The PDK used here is IHP SG13G2 with a modified .lib file: the timing, capacitance and power values were changed, while the .lef, .gds and wire RC files are unchanged. All results below are for the modified .lib, and differ from what the original PDK gives.

File: src/rtl/shift_arb_pkg.sv
// shift_arb_pkg: shared direction codes and request record for the shift arbiter
package shift_arb_pkg;

   localparam logic SHIFT_LEFT  = 1'b0;
   localparam logic SHIFT_RIGHT = 1'b1;

   typedef struct packed {
      logic [7:0] data;
      logic [2:0] amt;
      logic       op;
   } shift_req_t;

endpackage

File: src/rtl/shifter_8b.sv
// shifter_8b: combinational 8-bit logical shifter, left or right by 0..7
module shifter_8b
   import shift_arb_pkg::*;
(
   input  logic [7:0] in_,
   input  logic [2:0] amt,
   input  logic       op,
   output logic [7:0] out
);

   // zero-filled shift in the requested direction, truncated to 8 bits
   always_comb out = (op == SHIFT_RIGHT) ? (in_ >> amt) : (in_ << amt);

endmodule

File: src/rtl/shift_arbiter.sv
// shift_arbiter: round-robin arbiter sharing one 8-bit shifter among NREQ requesters
module shift_arbiter
   import shift_arb_pkg::*;
#(
   parameter int NREQ = 4,
   parameter int IDW  = $clog2(NREQ)
) (
   input  logic                clk,
   input  logic                reset_n,
   input  logic [NREQ-1:0]     req_val,
   output logic [NREQ-1:0]     req_rdy,
   input  logic [NREQ*8-1:0]   req_in,
   input  logic [NREQ*3-1:0]   req_amt,
   input  logic [NREQ-1:0]     req_op,
   output logic                resp_val,
   input  logic                resp_rdy,
   output logic [7:0]          resp_out,
   output logic [IDW-1:0]      resp_id
);

   localparam int SW = IDW + 1;

   logic [IDW-1:0]    ptr;
   logic [IDW-1:0]    win;
   logic [IDW-1:0]    nxt;
   logic [2*NREQ-1:0] dbl;
   logic [SW-1:0]     idx;
   logic              found;
   logic              can_accept;
   logic              grant;
   shift_req_t        sel;
   logic [7:0]        shifted;

   // scan the doubled request vector from ptr so wrap-around needs no modulo on the index
   always_comb begin
      dbl   = {req_val, req_val};
      found = 1'b0;
      win   = '0;
      idx   = '0;
      for (int k = 0; k < NREQ; k++) begin
         idx = SW'(ptr) + SW'(k);
         if (!found && dbl[idx]) begin
            found = 1'b1;
            win   = IDW'(idx >= SW'(NREQ) ? idx - SW'(NREQ) : idx);
         end
      end
   end

   assign can_accept = !resp_val || resp_rdy;
   assign grant      = reset_n && can_accept && found;
   assign nxt        = (win == IDW'(NREQ - 1)) ? '0 : win + 1'b1;

   // one-hot accept to the winner only when the buffer can take a result
   always_comb req_rdy = grant ? (NREQ'(1) << win) : '0;

   // winner mux: only the granted requester's fields reach the shared shifter
   always_comb begin
      sel = '0;
      for (int i = 0; i < NREQ; i++) begin
         if (win == IDW'(i)) begin
            sel.data = req_in[8*i +: 8];
            sel.amt  = req_amt[3*i +: 3];
            sel.op   = req_op[i];
         end
      end
   end

   shifter_8b u_shift (
      .in_ (sel.data),
      .amt (sel.amt),
      .op  (sel.op),
      .out (shifted)
   );

   // single-entry output buffer: load on grant, clear valid on a bare drain, otherwise hold
   always_ff @(posedge clk or negedge reset_n) begin
      if (!reset_n) begin
         resp_val <= 1'b0;
         resp_out <= 8'h00;
         resp_id  <= '0;
         ptr      <= '0;
      end else if (grant) begin
         resp_val <= 1'b1;
         resp_out <= shifted;
         resp_id  <= win;
         ptr      <= nxt;
      end else if (resp_rdy) begin
         resp_val <= 1'b0;
      end
   end

endmodule

File: config.mk
export PLATFORM = ihp-sg13g2
export DESIGN_NAME = shift_arbiter
export DESIGN_NICKNAME = d
export VERILOG_FILES = /design/src/rtl/shift_arb_pkg.sv /design/src/rtl/shifter_8b.sv /design/src/rtl/shift_arbiter.sv
export SDC_FILE = /design/constraint.sdc
export NUM_CORES = 1
export LEC_CHECK = 0
export BUFFER_PORTS_ARGS = -buffer_cell sg13g2_buf_2
export CAP_MARGIN = 20
export CORE_ASPECT_RATIO = 0.7
export CORE_UTILIZATION = 46
export CTS_CLUSTER_SIZE = 4
export DETAILED_ROUTE_END_ITERATION = 7
export HOLD_SLACK_MARGIN = 0.12
export LIB_FILES = /design/modified/sg13g2_stdcell_typ_1p20V_25C.lib
export PLACE_DENSITY = 0.9
export SYNTH_ARGS = -nofsm -noshare
export SYNTH_HDL_FRONTEND = slang
export SYNTH_HIERARCHICAL = 1
export SYNTH_SLANG_ARGS = --single-unit
export TNS_END_PERCENT = 100
File: constraint.sdc
create_clock -name clk -period 1.4 [get_ports clk]
set_input_delay 0.07 -clock clk [delete_from_list [all_inputs] [get_ports clk]]
set_output_delay 0.07 -clock clk [all_outputs]
set_load 0.1 [all_outputs]
File: ihp-sg13g2_excerpts/config.mk
# Excerpt of ihp-sg13g2/config.mk
# A value set with ?= is a default, which the design's own settings replace.
export DONT_USE_CELLS += \
sg13g2_lgcp_1 \
sg13g2_sighold \
sg13g2_slgcp_1 \
sg13g2_dfrbp_2
export IO_PLACER_V ?= Metal2
export IO_PLACER_H ?= Metal3
export MIN_ROUTING_LAYER    ?= Metal2
export MAX_ROUTING_LAYER    ?= Metal5
File: ihp-sg13g2_excerpts/tech.lef
# Excerpt of ihp-sg13g2/lef/sg13g2_tech.lef
LAYER Metal2
  TYPE ROUTING ;
  DIRECTION VERTICAL ;
  PITCH 0.48 ;
  WIDTH 0.20 ;
END Metal2
LAYER Metal3
  TYPE ROUTING ;
  DIRECTION HORIZONTAL ;
  PITCH 0.42 ;
  WIDTH 0.20 ;
END Metal3
LAYER Metal4
  TYPE ROUTING ;
  DIRECTION VERTICAL ;
  PITCH 0.48 ;
  WIDTH 0.20 ;
END Metal4
LAYER Metal5
  TYPE ROUTING ;
  DIRECTION HORIZONTAL ;
  PITCH 0.42 ;
  WIDTH 0.20 ;
END Metal5
# Excerpt of ihp-sg13g2/lef/sg13g2_stdcell.lef
SITE CoreSite
  CLASS CORE ;
  SIZE 0.48 BY 3.78 ;
END CoreSite
File: ihp-sg13g2_excerpts/setRC.tcl
# Excerpt of ihp-sg13g2/setRC.tcl
# kohm/um and pF/um, for estimates until the routed wires are extracted.
set_layer_rc -layer Metal2 -resistance 2.53519E-03 -capacitance 1.69121E-04
set_layer_rc -layer Metal3 -resistance 1.54329E-03 -capacitance 1.82832E-04
set_layer_rc -layer Metal4 -resistance 6.31424E-04 -capacitance 1.66454E-04
set_layer_rc -layer Metal5 -resistance 6.84051E-04 -capacitance 8.57431E-05
set_wire_rc -signal -resistance 2.07259E-03 -capacitance 1.73072E-04
set_wire_rc -clock -resistance 2.48603E-03 -capacitance 1.44812E-04
File: ihp-sg13g2_excerpts/modified/cells.lib
/* modified .lib (not the original values) */
/* Excerpt of the modified library that the flow read. Cells: for some kinds of gate, the type with
   the most total area after synthesis of run 1. Some cells of the worst setup path after synthesis
   of run 1 are included. Some of that path's arcs have their delay table, with only the index
   points near the path's slews and loads. Of an arc's conditions, only those that set its delay on
   the path are kept. Further tables are examples, with their first few index points only.
   Everything else is left out. */
/* /design/modified/sg13g2_stdcell_typ_1p20V_25C.lib (modified) */
library (sg13g2_stdcell_typ_1p20V_25C) {
  delay_model : table_lookup;
  capacitive_load_unit (1,pf);
  leakage_power_unit : "1pW";
  time_unit : "1ns";
  voltage_unit : "1V";
  input_threshold_pct_fall : 50;
  input_threshold_pct_rise : 50;
  nom_voltage : 1.2;
  output_threshold_pct_fall : 50;
  output_threshold_pct_rise : 50;
  slew_lower_threshold_pct_fall : 20;
  slew_lower_threshold_pct_rise : 20;
  slew_upper_threshold_pct_fall : 80;
  slew_upper_threshold_pct_rise : 80;
  power_lut_template (POWER_7x7ds1) {
    variable_1 : input_transition_time;
    variable_2 : total_output_net_capacitance;
  }
  lu_table_template (TIMING_DELAY_7x7ds1) {
    variable_1 : input_net_transition;
    variable_2 : total_output_net_capacitance;
  }
  power_lut_template (passive_POWER_7x1ds1) {
    variable_1 : input_transition_time;
  }
  cell (sg13g2_a21oi_1) {
    area : 9.072;
    cell_leakage_power : 146.531;
    pin (Y) {
      direction : "output";
      function : "!((A1*A2)+B1)";
    }
    pin (A1) {
      direction : "input";
      capacitance : 0.00220016;
      rise_capacitance : 0.00217972;
      fall_capacitance : 0.0022206;
    }
    pin (A2) {
      direction : "input";
      capacitance : 0.00222613;
      rise_capacitance : 0.00225995;
      fall_capacitance : 0.00219231;
    }
    pin (B1) {
      direction : "input";
      capacitance : 0.00210115;
      rise_capacitance : 0.00215262;
      fall_capacitance : 0.00204969;
    }
  }
  cell (sg13g2_a21oi_2) {
    area : 14.5152;
    pin (Y) {
      direction : "output";
      function : "!((A1*A2)+B1)";
      timing () {
        related_pin : "A2";
        timing_sense : negative_unate;
        timing_type : combinational;
        cell_fall (TIMING_DELAY_7x7ds1) {
          index_1 ("0.0186, 0.0966, 0.174");
          index_2 ("0.001, 0.0468");
          values ( \
            "0.0329873, 0.111719", \
            "0.0556474, 0.142003", \
            "0.0701756, 0.16814" \
          );
        }
      }
    }
    pin (A1) {
      direction : "input";
      capacitance : 0.00424352;
      rise_capacitance : 0.00420342;
      fall_capacitance : 0.00428361;
    }
    pin (A2) {
      direction : "input";
      capacitance : 0.0044386;
      rise_capacitance : 0.00450509;
      fall_capacitance : 0.00437212;
    }
    pin (B1) {
      direction : "input";
      capacitance : 0.00411728;
      rise_capacitance : 0.0042206;
      fall_capacitance : 0.00401395;
    }
  }
  cell (sg13g2_and2_1) {
    area : 9.072;
    cell_leakage_power : 372.923;
    pin (X) {
      direction : "output";
      function : "(A*B)";
      timing () {
        related_pin : "A";
        timing_sense : positive_unate;
        timing_type : combinational;
        cell_rise (TIMING_DELAY_7x7ds1) {
          index_1 ("0.0186, 0.0966, 0.174");
          index_2 ("0.001, 0.0234, 0.039");
          values ( \
            "0.0570158, 0.116171, 0.153755", \
            "0.084699, 0.144691, 0.18221", \
            "0.102865, 0.163568, 0.201281" \
          );
        }
      }
    }
    pin (A) {
      direction : "input";
      capacitance : 0.00185607;
      rise_capacitance : 0.00185739;
      fall_capacitance : 0.00185474;
    }
    pin (B) {
      direction : "input";
      capacitance : 0.00185137;
      rise_capacitance : 0.00189033;
      fall_capacitance : 0.0018124;
    }
  }
  cell (sg13g2_buf_16) {
    area : 45.36;
    pin (X) {
      direction : "output";
      function : "A";
      timing () {
        related_pin : "A";
        timing_sense : positive_unate;
        timing_type : combinational;
        cell_rise (TIMING_DELAY_7x7ds1) {
          index_1 ("0.0186, 0.0966, 0.174");
          index_2 ("0.001, 0.3744");
          values ( \
            "0.0414175, 0.0961571", \
            "0.0692714, 0.124894", \
            "0.0873392, 0.144454" \
          );
        }
      }
    }
    pin (A) {
      direction : "input";
      capacitance : 0.0114234;
      rise_capacitance : 0.011615;
      fall_capacitance : 0.0112319;
    }
  }
  cell (sg13g2_buf_8) {
    area : 23.5872;
    cell_leakage_power : 1170.65;
    pin (X) {
      direction : "output";
      function : "A";
    }
    pin (A) {
      direction : "input";
      capacitance : 0.00573907;
      rise_capacitance : 0.00583493;
      fall_capacitance : 0.00564322;
    }
  }
  cell (sg13g2_dfrbpq_1) {
    area : 48.9888;
    cell_leakage_power : 1092.5;
    pin (Q) {
      direction : "output";
      function : "IQ";
      timing () {
        related_pin : "CLK";
        timing_sense : non_unate;
        timing_type : rising_edge;
        cell_rise (TIMING_DELAY_7x7ds1) {
          index_1 ("0.0186, 0.0966");
          index_2 ("0.001, 0.0234, 0.039");
          values ( \
            "0.146933, 0.208263, 0.24898", \
            "0.18225, 0.24412, 0.284946" \
          );
        }
      }
    }
    pin (CLK) {
      direction : "input";
      capacitance : 0.00288047;
      rise_capacitance : 0.00308812;
      fall_capacitance : 0.0026382;
      internal_power () {
        rise_power (passive_POWER_7x1ds1) {
          index_1 ("0.0186, 0.0966");
          values ( \
            "0.00883744, 0.0085284" \
          );
        }
      }
    }
    pin (D) {
      direction : "input";
      capacitance : 0.0014764;
      rise_capacitance : 0.00146591;
      fall_capacitance : 0.00148691;
    }
    pin (RESET_B) {
      direction : "input";
      capacitance : 0.00529013;
      rise_capacitance : 0.00530045;
      fall_capacitance : 0.00528152;
    }
    ff (IQ,IQN) {
      clear : "RESET_B'";
      clocked_on : "CLK";
      next_state : "D";
    }
  }
  cell (sg13g2_inv_1) {
    area : 5.4432;
    cell_leakage_power : 100.175;
    pin (Y) {
      direction : "output";
      function : "!(A)";
      timing () {
        related_pin : "A";
        timing_sense : negative_unate;
        timing_type : combinational;
        cell_rise (TIMING_DELAY_7x7ds1) {
          index_1 ("0.0186, 0.0966, 0.174");
          index_2 ("0.001, 0.0234, 0.039");
          values ( \
            "0.0197421, 0.081501, 0.123012", \
            "0.0382401, 0.122284, 0.165448", \
            "0.0474809, 0.154589, 0.202788" \
          );
        }
      }
    }
    pin (A) {
      direction : "input";
      capacitance : 0.00286745;
      rise_capacitance : 0.0029192;
      fall_capacitance : 0.00281571;
    }
  }
  cell (sg13g2_mux4_1) {
    area : 38.1024;
    cell_leakage_power : 985.747;
    pin (X) {
      direction : "output";
      function : "(A0*(!S0*!S1))+(A1*(S0*!S1))+(A2*(!S0*S1))+(A3*(S0*S1))";
      timing () {
        related_pin : "S1";
        timing_sense : negative_unate;
        timing_type : combinational;
        when : "(A1 * !A3 * S0)";
        cell_rise (TIMING_DELAY_7x7ds1) {
          index_1 ("0.0186, 0.0966");
          index_2 ("0.001, 0.0234");
          values ( \
            "0.0904692, 0.165313", \
            "0.122308, 0.196588" \
          );
        }
      }
      internal_power () {
        related_pin : "S1";
        rise_power (POWER_7x7ds1) {
          index_1 ("0.0186, 0.0966");
          index_2 ("0.001, 0.0234, 0.039");
          values ( \
            "0.00624663, 0.00649796, 0.00653635", \
            "0.00649309, 0.00679751, 0.0068175" \
          );
        }
      }
    }
    pin (A0) {
      direction : "input";
      capacitance : 0.00258763;
      rise_capacitance : 0.00262807;
      fall_capacitance : 0.0025472;
    }
    pin (A1) {
      direction : "input";
      capacitance : 0.00256656;
      rise_capacitance : 0.00260451;
      fall_capacitance : 0.00252861;
    }
    pin (A2) {
      direction : "input";
      capacitance : 0.00258638;
      rise_capacitance : 0.0026252;
      fall_capacitance : 0.00254755;
    }
    pin (A3) {
      direction : "input";
      capacitance : 0.00264381;
      rise_capacitance : 0.00268155;
      fall_capacitance : 0.00260606;
    }
    pin (S0) {
      direction : "input";
      capacitance : 0.00767137;
      rise_capacitance : 0.00914251;
      fall_capacitance : 0.00620022;
    }
    pin (S1) {
      direction : "input";
      capacitance : 0.00466679;
      rise_capacitance : 0.00471817;
      fall_capacitance : 0.0046154;
    }
  }
  cell (sg13g2_nand2_1) {
    area : 7.2576;
    cell_leakage_power : 139.742;
    pin (Y) {
      direction : "output";
      function : "!(A*B)";
      internal_power () {
        related_pin : "B";
        rise_power (POWER_7x7ds1) {
          index_1 ("0.0186, 0.0966, 0.174");
          index_2 ("0.001, 0.0234");
          values ( \
            "0.00118925, 0.0012792", \
            "0.00109625, 0.00119621", \
            "0.00116717, 0.00115861" \
          );
        }
      }
    }
    pin (A) {
      direction : "input";
      capacitance : 0.00294365;
      rise_capacitance : 0.00298619;
      fall_capacitance : 0.0029011;
    }
    pin (B) {
      direction : "input";
      capacitance : 0.00303768;
      rise_capacitance : 0.00315795;
      fall_capacitance : 0.0029174;
    }
  }
  cell (sg13g2_nand2b_1) {
    area : 9.072;
    pin (Y) {
      direction : "output";
      function : "!(!A_N*B)";
      timing () {
        related_pin : "A_N";
        timing_sense : positive_unate;
        timing_type : combinational;
        cell_rise (TIMING_DELAY_7x7ds1) {
          index_1 ("0.0186, 0.0966");
          index_2 ("0.001, 0.0234");
          values ( \
            "0.0291703, 0.0658353", \
            "0.047847, 0.0848316" \
          );
        }
      }
    }
    pin (A_N) {
      direction : "input";
      capacitance : 0.00228702;
      rise_capacitance : 0.00231754;
      fall_capacitance : 0.00225651;
    }
    pin (B) {
      direction : "input";
      capacitance : 0.00308588;
      rise_capacitance : 0.00320658;
      fall_capacitance : 0.00296518;
    }
  }
  cell (sg13g2_nor2b_1) {
    area : 9.072;
    cell_leakage_power : 293.081;
    pin (Y) {
      direction : "output";
      function : "!(A+!B_N)";
      timing () {
        related_pin : "B_N";
        timing_sense : positive_unate;
        timing_type : combinational;
        cell_fall (TIMING_DELAY_7x7ds1) {
          index_1 ("0.0186, 0.0966");
          index_2 ("0.001, 0.0234");
          values ( \
            "0.0424287, 0.0813017", \
            "0.0664731, 0.106196" \
          );
        }
      }
    }
    pin (A) {
      direction : "input";
      capacitance : 0.00207567;
      rise_capacitance : 0.00212814;
      fall_capacitance : 0.0020232;
    }
    pin (B_N) {
      direction : "input";
      capacitance : 0.00160881;
      rise_capacitance : 0.00163025;
      fall_capacitance : 0.00158738;
    }
  }
  cell (sg13g2_o21ai_1) {
    area : 9.072;
    cell_leakage_power : 317.866;
    pin (Y) {
      direction : "output";
      function : "!((A1+A2)*B1)";
      timing () {
        related_pin : "A1";
        timing_sense : negative_unate;
        timing_type : combinational;
        cell_rise (TIMING_DELAY_7x7ds1) {
          index_1 ("0.0186, 0.0966, 0.174");
          index_2 ("0.001, 0.0234");
          values ( \
            "0.0374312, 0.125231", \
            "0.053395, 0.143378", \
            "0.063775, 0.158908" \
          );
        }
      }
    }
    pin (A1) {
      direction : "input";
      capacitance : 0.00286582;
      rise_capacitance : 0.00294455;
      fall_capacitance : 0.00278708;
    }
    pin (A2) {
      direction : "input";
      capacitance : 0.00283951;
      rise_capacitance : 0.00299841;
      fall_capacitance : 0.00268061;
    }
    pin (B1) {
      direction : "input";
      capacitance : 0.00272819;
      rise_capacitance : 0.00280468;
      fall_capacitance : 0.00265169;
    }
  }
  cell (sg13g2_or3_2) {
    area : 14.5152;
    cell_leakage_power : 320.324;
    pin (X) {
      direction : "output";
      function : "(A+B+C)";
      timing () {
        related_pin : "A";
        timing_sense : positive_unate;
        timing_type : combinational;
        cell_fall (TIMING_DELAY_7x7ds1) {
          index_1 ("0.0186, 0.0966");
          index_2 ("0.001, 0.0468, 0.078");
          values ( \
            "0.120318, 0.185634, 0.215096", \
            "0.139956, 0.205698, 0.235158" \
          );
        }
      }
    }
    pin (A) {
      direction : "input";
      capacitance : 0.00178413;
      rise_capacitance : 0.00178985;
      fall_capacitance : 0.0017784;
    }
    pin (B) {
      direction : "input";
      capacitance : 0.00173986;
      rise_capacitance : 0.00176387;
      fall_capacitance : 0.00171586;
    }
    pin (C) {
      direction : "input";
      capacitance : 0.00165373;
      rise_capacitance : 0.00172155;
      fall_capacitance : 0.00158591;
    }
  }
  cell (sg13g2_xnor2_1) {
    area : 14.5152;
    cell_leakage_power : 447.964;
    pin (Y) {
      direction : "output";
      function : "!(A^B)";
      timing () {
        related_pin : "A";
        timing_sense : non_unate;
        timing_type : combinational;
        cell_rise (TIMING_DELAY_7x7ds1) {
          index_1 ("0.0186, 0.0966");
          index_2 ("0.001, 0.0234");
          values ( \
            "0.0342695, 0.117441", \
            "0.0516208, 0.137707" \
          );
        }
      }
    }
    pin (A) {
      direction : "input";
      capacitance : 0.00427256;
      rise_capacitance : 0.00429778;
      fall_capacitance : 0.00424734;
    }
    pin (B) {
      direction : "input";
      capacitance : 0.00386712;
      rise_capacitance : 0.0038833;
      fall_capacitance : 0.00385093;
    }
  }
}
The following results are with the modified .lib, not the original.
**Use of the excerpt's cells after synthesis of run 1**

Cells by type:

| library cell | number | total area (sq um) |
|---|---|---|
| dfrbpq_1 | 13 | 636.9 |
| mux4_1 | 13 | 495.3 |
| nand2_1 | 17 | 123.4 |
| nand2b_1 | 11 | 99.8 |
| a21oi_1 | 7 | 63.5 |
| buf_8 | 2 | 47.2 |
| and2_1 | 5 | 45.4 |
| buf_16 | 1 | 45.4 |
| nor2b_1 | 5 | 45.4 |
| o21ai_1 | 5 | 45.4 |
| a21oi_2 | 2 | 29.0 |
| inv_1 | 4 | 21.8 |
| or3_2 | 1 | 14.5 |
| xnor2_1 | 1 | 14.5 |
| other types (13) | 68 | 845.5 |
| all cells | 155 | 2572.8 |

**Worst setup path after synthesis of run 1, arc by arc**

Ideal clock, no wire load.

- Path type: flip-flop to flip-flop
- Clock arrival at the launching flip-flop: 0.0000 ns

Arc by arc:

| library cell | timing arc | edge in and out | input transition (ns) | load (pF) | cell delay (ns) |
|---|---|---|---|---|---|
| dfrbpq_1 | CLK -> Q | rise -> rise | 0.0000 | 0.0158 | 0.1788 |
| nand2b_1 | A_N -> Y | rise -> rise | 0.0693 | 0.0045 | 0.0471 |
| a21oi_2 | A2 -> Y | rise -> fall | 0.0182 | 0.0059 | 0.0413 |
| or3_2 | A -> X | fall -> fall | 0.0303 | 0.0017 | 0.1243 |
| buf_2 | A -> X | fall -> fall | 0.0280 | 0.0228 | 0.0701 |
| mux4_1 | S1 -> X | fall -> rise | 0.0352 | 0.0116 | 0.1326 |
| buf_16 | A -> X | rise -> rise | 0.0647 | 0.0416 | 0.0639 |
| mux2_2 | S -> X | rise -> fall | 0.0195 | 0.0113 | 0.1692 |
| mux4_1 | A3 -> X | fall -> fall | 0.0471 | 0.0016 | 0.1757 |
| nor2b_1 | B_N -> Y | fall -> fall | 0.0326 | 0.0019 | 0.0482 |
| a21o_1 | B1 -> X | fall -> fall | 0.0150 | 0.0026 | 0.0754 |
| mux2_1 | A0 -> X | fall -> fall | 0.0213 | 0.0015 | 0.0949 |

- Data arrival time: 1.2216 ns
- Data required time: 1.2825 ns
- Slack: 0.0608 ns

The following results are with the modified .lib, not the original.
==> out/metrics.yaml, run 1 <==
switching_share: 0.459
antenna_found_initial: 0
crit_chain: "buf_1 -> nand2_1 -> nand3_1 -> a21oi_2 -> mux4_1 -> buf_2 -> mux2_1 -> mux4_1 -> nor2b_1 -> a21o_1 -> mux2_1"
final_nets: 321
cts.sinks: 13
highest_layer: "Metal4"
coreArea_sq_um: 5370
period_needed_ns: 1.37
pwr_density_cell_nw_per_um2: 760
combPwrFrac: 0.722
grt_remaining_overflow: 0
post-route-period-util: 0.980
nWellTaps: 0
start_kind: "flip-flop"
vias_per_cell: 6.08
timing.slew.headroom: 0.931
diodes: 0
clock_latency_ns: 0.12
synth_cell_types: 27
drc_errors: 0
synth_area_sq_um: 2570
worst_pin_slew_ns: 0.173
route.layer.metal2.wl_mm: 3.92
maxCapViolCount: 0
power_frac_clock: 0.057
h-tree-depth: 1
dieArea_sq_um: 12100
ir_worst_vdd_v: 0.00602
slew_violations: 0
critPathSlowestCell: "mux4_1"
final_area_sq_um: 3510
dp.cells: 243
power_mw: 2.67
place_area_sq_um: 3250
synth.most_common_cell: "mux2_1"
grt_pass1_vias: 1600
critPathRequiredTime_ns: 1.42
fin_util: 0.654
yosys.area.top_type: "dfrbpq_1"
syn_to_final_growth_pct: 36.5
status: "completed"
dpl.hpwl_mm: 5.99
first_iter_violations: 156
gp_congestion: 0.599
routed_wl_mm: 7.16
crit_family: "multiplexers"
fin_worst_skew_ns: 0.000754
switchingPower_mw: 1.23
worstPathMaxFanout: 5
synthCells: 155
seq_area_frac_synth: 0.248
yosys-top-cells-count: "21 x mux2_1, 17 x nand2_1, 13 x dfrbpq_1, 13 x mux4_1, 12 x nand3_1"
die_h_um: 97.6
avgRoutedWirePerCell_um: 27.0
postSynthAreaPerCell_sq_um: 16.6
rows: 16
grt.total_usage: 0.0782
grt_pass1_wl_mm: 10.7
ios: 70
die_w_um: 124
vias: 1611
numCtsBuffers: 3
final_antenna_net_count: 0
crit_path_end_kind: "flip-flop"
ys_ff_latch: 13
hold_viol_final: 0
p_int_mw: 1.44
path_buf_inv: 2
setup_viol: 0
yosysWarnings: 4
numPortBuffers: 69
grt_max_degree: 9
dr.pass1.iters: 4
synth_top_flop_cell: "dfrbpq_1"
power.leakage_nw: 340
clk_pin_slew_ns: 0.04
instances_no_fill: 265
start_util: 0.479
clock_path_buffers: 2
hp-class: "in -> reg"
synth_nets: 210
seqPwrFrac: 0.221
synth.top_cell.area_share: 0.248
fanout_violations: 0
ys_top_cells_by_area: "dfrbpq_1 25%, mux4_1 19%, mux2_1 15%, nand2_1 4.8%, nand3_1 4.2%"
drive_gt1_frac: 0.336
wl_metal4_um: 196
crit_path_max_incr_delay_ns: 0.24
clock-root-buffer: "buf_4"
cts_tree: "built"
metal3_length_mm: 3.05
criticalPathCategory: "reg -> reg"
fmax_mhz: 729
cp.arrival_ns: 1.39
## kinds of logic after synthesis
| logic type | share of synthesized area |
|---|---|
| AOI/OAI and AO/OA | 0.0635 |
| xor gates and xnor gates | 0.00564 |
| buffers and inverters | 0.0783 |
| DFF | 0.248 |
| muxes | 0.348 |
| and+or+nand+nor | 0.257 |
## final cells by class
cell class,instances,area (sq um)
Fill cell,263,1860
Timing Repair Buffer,118,1060
Clock buffer,3,43.5
Multi-Input combinational cell,126,1740
Inverter,4,21.8
Sequential cell,13,639
Clock inverter,1,5.44
## power by group through the flow
stage	clock (mW)	sequential [mW]	combinational [mW]
floorplan	0	0.953	1.04
global placement	0	0.590	1.71
detailed placement	0	0.594	1.76
CTS	0.157	0.594	1.79
global route	0.173	0.601	2.06
finish	0.153	0.589	1.93
## path summary, 6_finish.rpt
check	start	endpoint	slack (ns)	depth (start not counted)
worst max-delay path	ptr[1]$_DFFE_PN0P_	resp_out[7]$_DFFE_PN0P_	0.03	11
worst min-delay path	reset_n	resp_val$_DFFE_PN0P_	0.13	3
worst max register to register	ptr[1]$_DFFE_PN0P_	resp_out[7]$_DFFE_PN0P_	0.03	11
worst min register to register	resp_id[1]$_DFFE_PN0P_	resp_id[1]$_DFFE_PN0P_	0.23	2
max in group asynchronous	reset_n	resp_out[5]$_DFFE_PN0P_	1.04	2
min in group asynchronous	reset_n	resp_out[0]$_DFFE_PN0P_	0.14	1
## layout by cell type (no fill, tap or decap), drive strengths merged
master	netlist	final
buf	12	120
mux2	22	22
nand2	17	17
mux4	13	13
dfrbpq	13	13
nand3	12	12
nand2b	11	11
nand4	9	9
a21oi	9	9
nor2	6	6
nor3	6	6
inv	4	5
and2	5	5
o21ai	5	5
nor2b	5	5
a21o	2	2
or3	1	1
nor4	1	1
xnor2	1	1
dlygate4sd3	0	1
or2	1	1
## through the flow
step	TNS, ns	worst slack (ns)	hold WS (ns)
2_1_floorplan	0	0.0608	0.142
3_3_place_gp	0	0.0187	0.204
3_5_place_dp	-0.161	-0.0418	0.201
4_1_cts	0	0.000549	0.122
5_1_grt	-0.0107	-0.00983	0.136
6_report	0	0.0278	0.129
## routing by layer
layer,vias to the layer above,GRT usage
Metal5,-,0
Metal4,0,0
Metal3,48,0.120
Metal2,751,0.205
Metal1,812,-
## sequential cells by signal (all words and copies together), names as in the netlist
| signal | cells |
|---|---|
| ptr | 2 |
| resp_id | 2 |
| resp_val | 1 |
| resp_out | 8 |
## worst min-delay path, delay by kind of cell
family / cells / cell delay (ns)
AND/OR/NAND/NOR: 2 / 0.06
buffers and inverters: 1 / 0.08
## what timing repair did
| action | 4_1_cts | 5_1_grt |
|---|---|---|
| endpoints found under the hold margin | 1 | 0 |
| pin swaps | 0 | 3 |
| hold buffers | 1 | 0 |
| gates resized for setup | 4 | 10 |
| setup buffers | 5 | 12 |
| endpoints found under the setup margin | 8 | 8 |
No activity file was read; power rests on OpenSTA's default activity.
==> run 2: changes to the inputs <==
--- a/config.mk
+++ b/config.mk
@@ -13,6 +13,7 @@
 export DETAILED_ROUTE_END_ITERATION = 7
 export HOLD_SLACK_MARGIN = 0.12
 export LIB_FILES = /design/modified/sg13g2_stdcell_typ_1p20V_25C.lib
+export MAX_ROUTING_LAYER = Metal4
 export PLACE_DENSITY = 0.9
 export SYNTH_ARGS = -nofsm -noshare
 export SYNTH_HDL_FRONTEND = slang
The following results are with the modified .lib, not the original.
==> out/metrics.yaml, run 2 (synthesized netlist as in run 1, its figures left out) <==
grt.total_usage: 0.110  # was 0.0782
place_area_sq_um: 3250  # unchanged
clock-root-buffer: "buf_4"  # unchanged
critPathRequiredTime_ns: 1.42  # about the same
h-tree-depth: 1  # unchanged
switching_share: 0.459  # about the same
dr.pass1.iters: 4  # unchanged
final_antenna_net_count: 0  # unchanged
clk_pin_slew_ns: 0.04  # about the same
fmax_mhz: 728  # was 729 MHz
power.leakage_nw: 340  # unchanged
p_int_mw: 1.44  # about the same
power_mw: 2.67  # about the same
timing.slew.headroom: 0.930  # was 0.931
post-route-period-util: 0.981  # was 0.980
diodes: 0  # unchanged
ios: 70  # unchanged
gp_congestion: 0.755  # was 0.599
routed_wl_mm: 7.17  # was 7.16 mm
numCtsBuffers: 3  # unchanged
fillCellCount: 263  # unchanged
pwr_density_cell_nw_per_um2: 759  # was 760 nW/um^2
switchingPower_mw: 1.22  # was 1.23 mW
grt_pass1_vias: 1611  # was 1600
hold_ws_ns: 0.126  # was 0.129 ns
mostFrequentLayoutCells: "73 x buf_2, 39 x buf_1, 20 x mux2_1"  # unchanged
nWellTaps: 0  # unchanged
hold_path_depth: 3  # unchanged
start_util: 0.479  # unchanged
largest-register: "resp_out"  # unchanged
coreArea_sq_um: 5370  # unchanged
die_w_um: 124  # unchanged
power_frac_clock: 0.058  # was 0.057
final_nets: 321  # unchanged
slew_violations: 0  # unchanged
hp-class: "in -> reg"  # unchanged
combPwrFrac: 0.721  # was 0.722
numPortBuffers: 69  # unchanged
maxCapViolCount: 0  # unchanged
fanout_violations: 0  # unchanged
dpl.hpwl_mm: 5.99  # unchanged
grt_max_degree: 9  # unchanged
place_ws_ns: -0.0418  # unchanged
finalSetupTns_ns: 0  # unchanged
final_area_sq_um: 3510  # unchanged
crit_path_end_kind: "flip-flop"  # unchanged
start_kind: "flip-flop"  # unchanged
clock_path_buffers: 2  # unchanged
first_iter_violations: 165  # was 156
setup_viol: 0  # unchanged
drive_gt1_frac: 0.336  # unchanged
reg2reg_depth: 11  # unchanged
grt_pass1_wl_mm: 10.7  # about the same
cts_tree: "built"  # unchanged
fin_worst_skew_ns: 0.00121  # was 0.000754 ns
worst_pin_slew_ns: 0.175  # was 0.173 ns
drc_errors: 0  # unchanged
hold_viol_final: 0  # unchanged
period_needed_ns: 1.37  # about the same
top_regs: "resp_out (8), ptr (2), resp_id (2)"  # unchanged
clock_latency_ns: 0.12  # about the same
ir_worst_vdd_v: 0.00597  # was 0.00602 V
status: "completed"  # unchanged
grt_remaining_overflow: 0  # unchanged
cts.sinks: 13  # unchanged
vias: 1619  # was 1611
cp.arrival_ns: 1.39  # about the same
worstPathMaxFanout: 5  # unchanged
antenna_found_initial: 0  # unchanged
syn_to_final_growth_pct: 36.5  # unchanged
rows: 16  # unchanged
criticalPathCategory: "reg -> reg"  # unchanged
die_h_um: 97.6  # unchanged
seqPwrFrac: 0.221  # about the same
avgRoutedWirePerCell_um: 27.1  # was 27.0 um
fin_ws_ns: 0.0262  # was 0.0278 ns
layout_commonest_cell: "buf_2"  # unchanged
vias_per_cell: 6.11  # was 6.08
dieArea_sq_um: 12100  # unchanged
largest_reg_flops: 8  # unchanged
## run 2: cell counts in the layout (fill, tap and decap cells not counted)
No cell type changed its count.
## run 2: area by class of cell
type | instances | area, sq um | share of cell area
flip-flops and latches | 13 | 639 | 0.182
clock buffers | 3 | 43.5 | 0.0124
clock inverters | 1 | 5.44 | 0.00155
repair buffers | 118 | 1060 | 0.302
inverters | 4 | 21.8 | 0.00620
multi-input cells | 126 | 1740 | 0.496
## run 2: critical path, stage by stage (launching register included)
cell      delay [ns]
dfrbpq_2        0.18
buf_1           0.05
nand2_1         0.02
nand3_1         0.05
a21oi_2         0.09
mux4_1          0.24
buf_2           0.08
mux2_1          0.14
mux4_1          0.18
nor2b_1         0.05
a21o_1          0.08
mux2_1          0.10
## run 2: worst paths after layout
check	slack, ns	startpoint	to
max	0.03	ptr[1]$_DFFE_PN0P_	resp_out[7]$_DFFE_PN0P_
min	0.13	reset_n	resp_val$_DFFE_PN0P_
max reg2reg	0.03	ptr[1]$_DFFE_PN0P_	resp_out[7]$_DFFE_PN0P_
min reg2reg	0.23	resp_id[1]$_DFFE_PN0P_	resp_id[1]$_DFFE_PN0P_
max in group asynchronous	1.04	reset_n	resp_out[5]$_DFFE_PN0P_
min in group asynchronous	0.14	reset_n	resp_out[0]$_DFFE_PN0P_
## run 2: per-layer routing
layer | vias up | global-route usage | wire length [um]
Metal1 | 812 | - | -
Metal2 | 755 | 0.206 | 3900
Metal3 | 52 | 0.120 | 3060
Metal4 | 0 | 0 | 217
Metal5 | - | - | 0
## run 2: power by group through the flow
stage          Combinational [mW]  Clock [mW]  Sequential [mW]
6_report                     1.92       0.155            0.588
5_1_grt                      2.06       0.173            0.601
4_1_cts                      1.79       0.157            0.594
3_5_place_dp                 1.76           0            0.594
3_3_place_gp                 1.71           0            0.590
2_1_floorplan                1.04           0            0.953
## run 2: per-stage QoR
stage | utilization | instances
global placement | 0.606 | 243
global route | 0.654 | 265
detailed placement | 0.606 | 243
floorplan | - | 155
finish | 0.654 | 265
CTS | 0.628 | 253
## run 2: timing repair
item                                   in CTS  in global routing
gates resized for setup                     4                 10
pin swaps                                   0                  3
setup buffers                               5                 12
endpoints found under the hold margin       1                  0
hold buffers                                1                  0
setup endpoints to repair                   8                  8
==> run 3: changes to the inputs <==
--- a/config.mk
+++ b/config.mk
@@ -8,13 +8,13 @@
 export BUFFER_PORTS_ARGS = -buffer_cell sg13g2_buf_2
 export CAP_MARGIN = 20
 export CORE_ASPECT_RATIO = 0.7
-export CORE_UTILIZATION = 46
+export CORE_UTILIZATION = 30
 export CTS_CLUSTER_SIZE = 4
 export DETAILED_ROUTE_END_ITERATION = 7
 export HOLD_SLACK_MARGIN = 0.12
 export LIB_FILES = /design/modified/sg13g2_stdcell_typ_1p20V_25C.lib
 export MAX_ROUTING_LAYER = Metal4
-export PLACE_DENSITY = 0.9
+export PLACE_DENSITY = 0.64
 export SYNTH_ARGS = -nofsm -noshare
 export SYNTH_HDL_FRONTEND = slang
 export SYNTH_HIERARCHICAL = 1
==> constraint.sdc (replaced) <==
create_clock -name clk -period 1.7 [get_ports clk]
set_input_delay 0.085 -clock clk [delete_from_list [all_inputs] [get_ports clk]]
set_output_delay 0.085 -clock clk [all_outputs]
set_load 0.1 [all_outputs]
The following results are with the modified .lib, not the original.
==> out/metrics.yaml, run 3 (synthesized netlist as in run 1, its figures left out) <==
ir_worst_vdd_v: 0.00418  # was 0.00597 V
metal3_length_mm: 3.15  # was 3.06 mm
numCtsBuffers: 3  # unchanged
cts_tree: "built"  # unchanged
clock-root-buffer: "buf_4"  # unchanged
grt_max_degree: 9  # unchanged
h-tree-depth: 1  # unchanged
hold_viol_final: 0  # unchanged
syn_to_final_growth_pct: 24.3  # was 36.5%
power_mw: 2.01  # was 2.67 mW
slew_violations: 0  # unchanged
dpl.hpwl_mm: 5.73  # was 5.99 mm
worstPathMaxFanout: 8  # was 5
coreArea_sq_um: 8350  # was 5370 sq um
dieArea_sq_um: 16400  # was 12100 sq um
path_buf_inv: 2  # unchanged
final_antenna_net_count: 0  # unchanged
layout_commonest_cell: "buf_2"  # unchanged
cts.sinks: 13  # unchanged
status: "completed"  # unchanged
fin_ws_ns: 0.163  # was 0.0262 ns
worst_pin_slew_ns: 0.194  # was 0.175 ns
die_h_um: 112  # was 97.6 um
top_regs: "resp_out (8), ptr (2), resp_id (2)"  # unchanged
hp-class: "in -> reg"  # unchanged
final_nets: 287  # was 321
antenna_found_initial: 0  # unchanged
nWellTaps: 0  # unchanged
start_kind: "flip-flop"  # unchanged
post-route-period-util: 0.904  # was 0.981
power.leakage_nw: 858  # was 340 nW
grt_pass1_wl_mm: 10.4  # was 10.7 mm
drive_gt1_frac: 0.355  # was 0.336
crit_chain: "inv_1 -> a21oi_1 -> a21oi_2 -> buf_2 -> mux4_1 -> mux2_1 -> mux4_1 -> nor2b_1 -> a21o_1 -> mux2_1"  # was buf_1 -> nand2_1 -> nand3_1 -> a21oi_2 -> mux4_1 -> buf_2 -> mux2_1 -> mux4_1 -> nor2b_1 -> a21o_1 -> mux2_1
critPathRequiredTime_ns: 1.72  # was 1.42 ns
dr.pass1.iters: 4  # unchanged
clock_latency_ns: 0.12  # about the same
grt_pass1_vias: 1582  # was 1611
fillCellCount: 547  # was 263
gp_congestion: 0.743  # was 0.755
setup_viol: 0  # unchanged
mostFrequentLayoutCells: "73 x buf_2, 21 x mux2_1, 17 x nand2_1"  # was 73 x buf_2, 39 x buf_1, 20 x mux2_1
fin_worst_skew_ns: 0.00165  # was 0.00121 ns
hold_ws_ns: 0.124  # was 0.126 ns
crit_family: "multiplexers"  # unchanged
grt_remaining_overflow: 0  # unchanged
period_needed_ns: 1.54  # was 1.37 ns
timing.slew.headroom: 0.923  # was 0.930
crit_path_max_incr_delay_ns: 0.28  # was 0.24 ns
avgRoutedWirePerCell_um: 28.6  # was 27.1 um
criticalPathCategory: "reg -> reg"  # unchanged
clk_pin_slew_ns: 0.04  # about the same
cp.arrival_ns: 1.55  # was 1.39 ns
critPathSlowestCell: "mux4_1"  # unchanged
diodes: 0  # unchanged
regArea_sq_um: 637  # was 639 sq um
numPortBuffers: 69  # unchanged
crit_path_end_kind: "flip-flop"  # unchanged
largest-register: "resp_out"  # unchanged
pwr_density_cell_nw_per_um2: 628  # was 759 nW/um^2
rows: 20  # was 16
start_util: 0.308  # was 0.479
route.layer.metal2.wl_mm: 3.42  # was 3.90 mm
grt.total_usage: 0.0782  # was 0.110
first_iter_violations: 79  # was 165
finalSetupTns_ns: 0  # unchanged
ios: 70  # unchanged
largest_reg_flops: 8  # unchanged
wl_metal4_um: 46  # was 217 um
fanout_violations: 0  # unchanged
drc_errors: 0  # unchanged
rsz0062_at_grt: "false"
place_ws_ns: 0.0897  # was -0.0418 ns
fmax_mhz: 651  # was 728 MHz
vias: 1405  # was 1619
clock_path_buffers: 2  # unchanged
multiInputGateArea_sq_um: 1740  # about the same
routed_wl_mm: 6.62  # was 7.17 mm
maxCapViolCount: 0  # unchanged
die_w_um: 146  # was 124 um
vias_per_cell: 6.08  # was 6.11
==> run 3: cell types whose count changed in the layout (fill, tap and decap cells not counted), sizes merged <==
cell and change:
buf -34
==> run 3: metrics by stage <==
step	cells	cell area [sq um]	util
after floorplan	155	2570	-
after global placement	226	3130	0.375
after detailed placement	226	3130	0.375
after CTS	231	3190	0.383
after global routing	231	3200	0.383
final	231	3200	0.383
==> run 3: final timing paths <==
kind | startpoint | to | slack [ns] | cells after the start
worst max-delay path | ptr[0]$_DFFE_PN0P_ | resp_out[7]$_DFFE_PN0P_ | 0.16 | 10
worst min-delay path | reset_n | resp_val$_DFFE_PN0P_ | 0.12 | 3
worst max register to register | ptr[0]$_DFFE_PN0P_ | resp_out[7]$_DFFE_PN0P_ | 0.16 | 10
worst min register to register | resp_id[1]$_DFFE_PN0P_ | resp_id[1]$_DFFE_PN0P_ | 0.23 | 2
max in group asynchronous | reset_n | resp_out[4]$_DFFE_PN0P_ | 1.33 | 2
min in group asynchronous | reset_n | resp_id[0]$_DFFE_PN0P_ | 0.15 | 1
==> run 3: final cells by class <==
| type | instances | area share |
|---|---|---|
| Clock inverter | 1 | 0.00170 |
| Clock buffer | 3 | 0.0136 |
| Multi-Input combinational cell | 126 | 0.544 |
| Inverter | 4 | 0.00681 |
| Sequential cell | 13 | 0.199 |
| Timing Repair Buffer | 84 | 0.235 |
==> run 3: power by group <==
group	total [mW]	switching (mW)	internal, mW
Sequential	0.487	0.0375	0.450
Combinational	1.40	0.857	0.542
Clock	0.124	0.0610	0.0617
==> run 3: worst reg2reg max path: stages (launching register included) <==
cell	delay [ns]
dfrbpq_1	0.18
inv_1	0.04
a21oi_1	0.07
a21oi_2	0.14
buf_2	0.15
mux4_1	0.28
mux2_1	0.16
mux4_1	0.18
nor2b_1	0.05
a21o_1	0.08
mux2_1	0.10
==> run 3: timing repair <==
item                                    CTS  global route
hold endpoints to repair                  1             0
hold buffers                              1             0
endpoints found under the setup margin    0             4
resized for setup                         0             1
setup buffers                             0             0
==> run 3: metal layers <==
metal	up-vias	part of all wire	global-route usage
Metal5	-	0	-
Metal3	18	0.48	0.0963
Metal1	746	-	-
Metal4	0	0.0070	0
Metal2	641	0.52	0.132
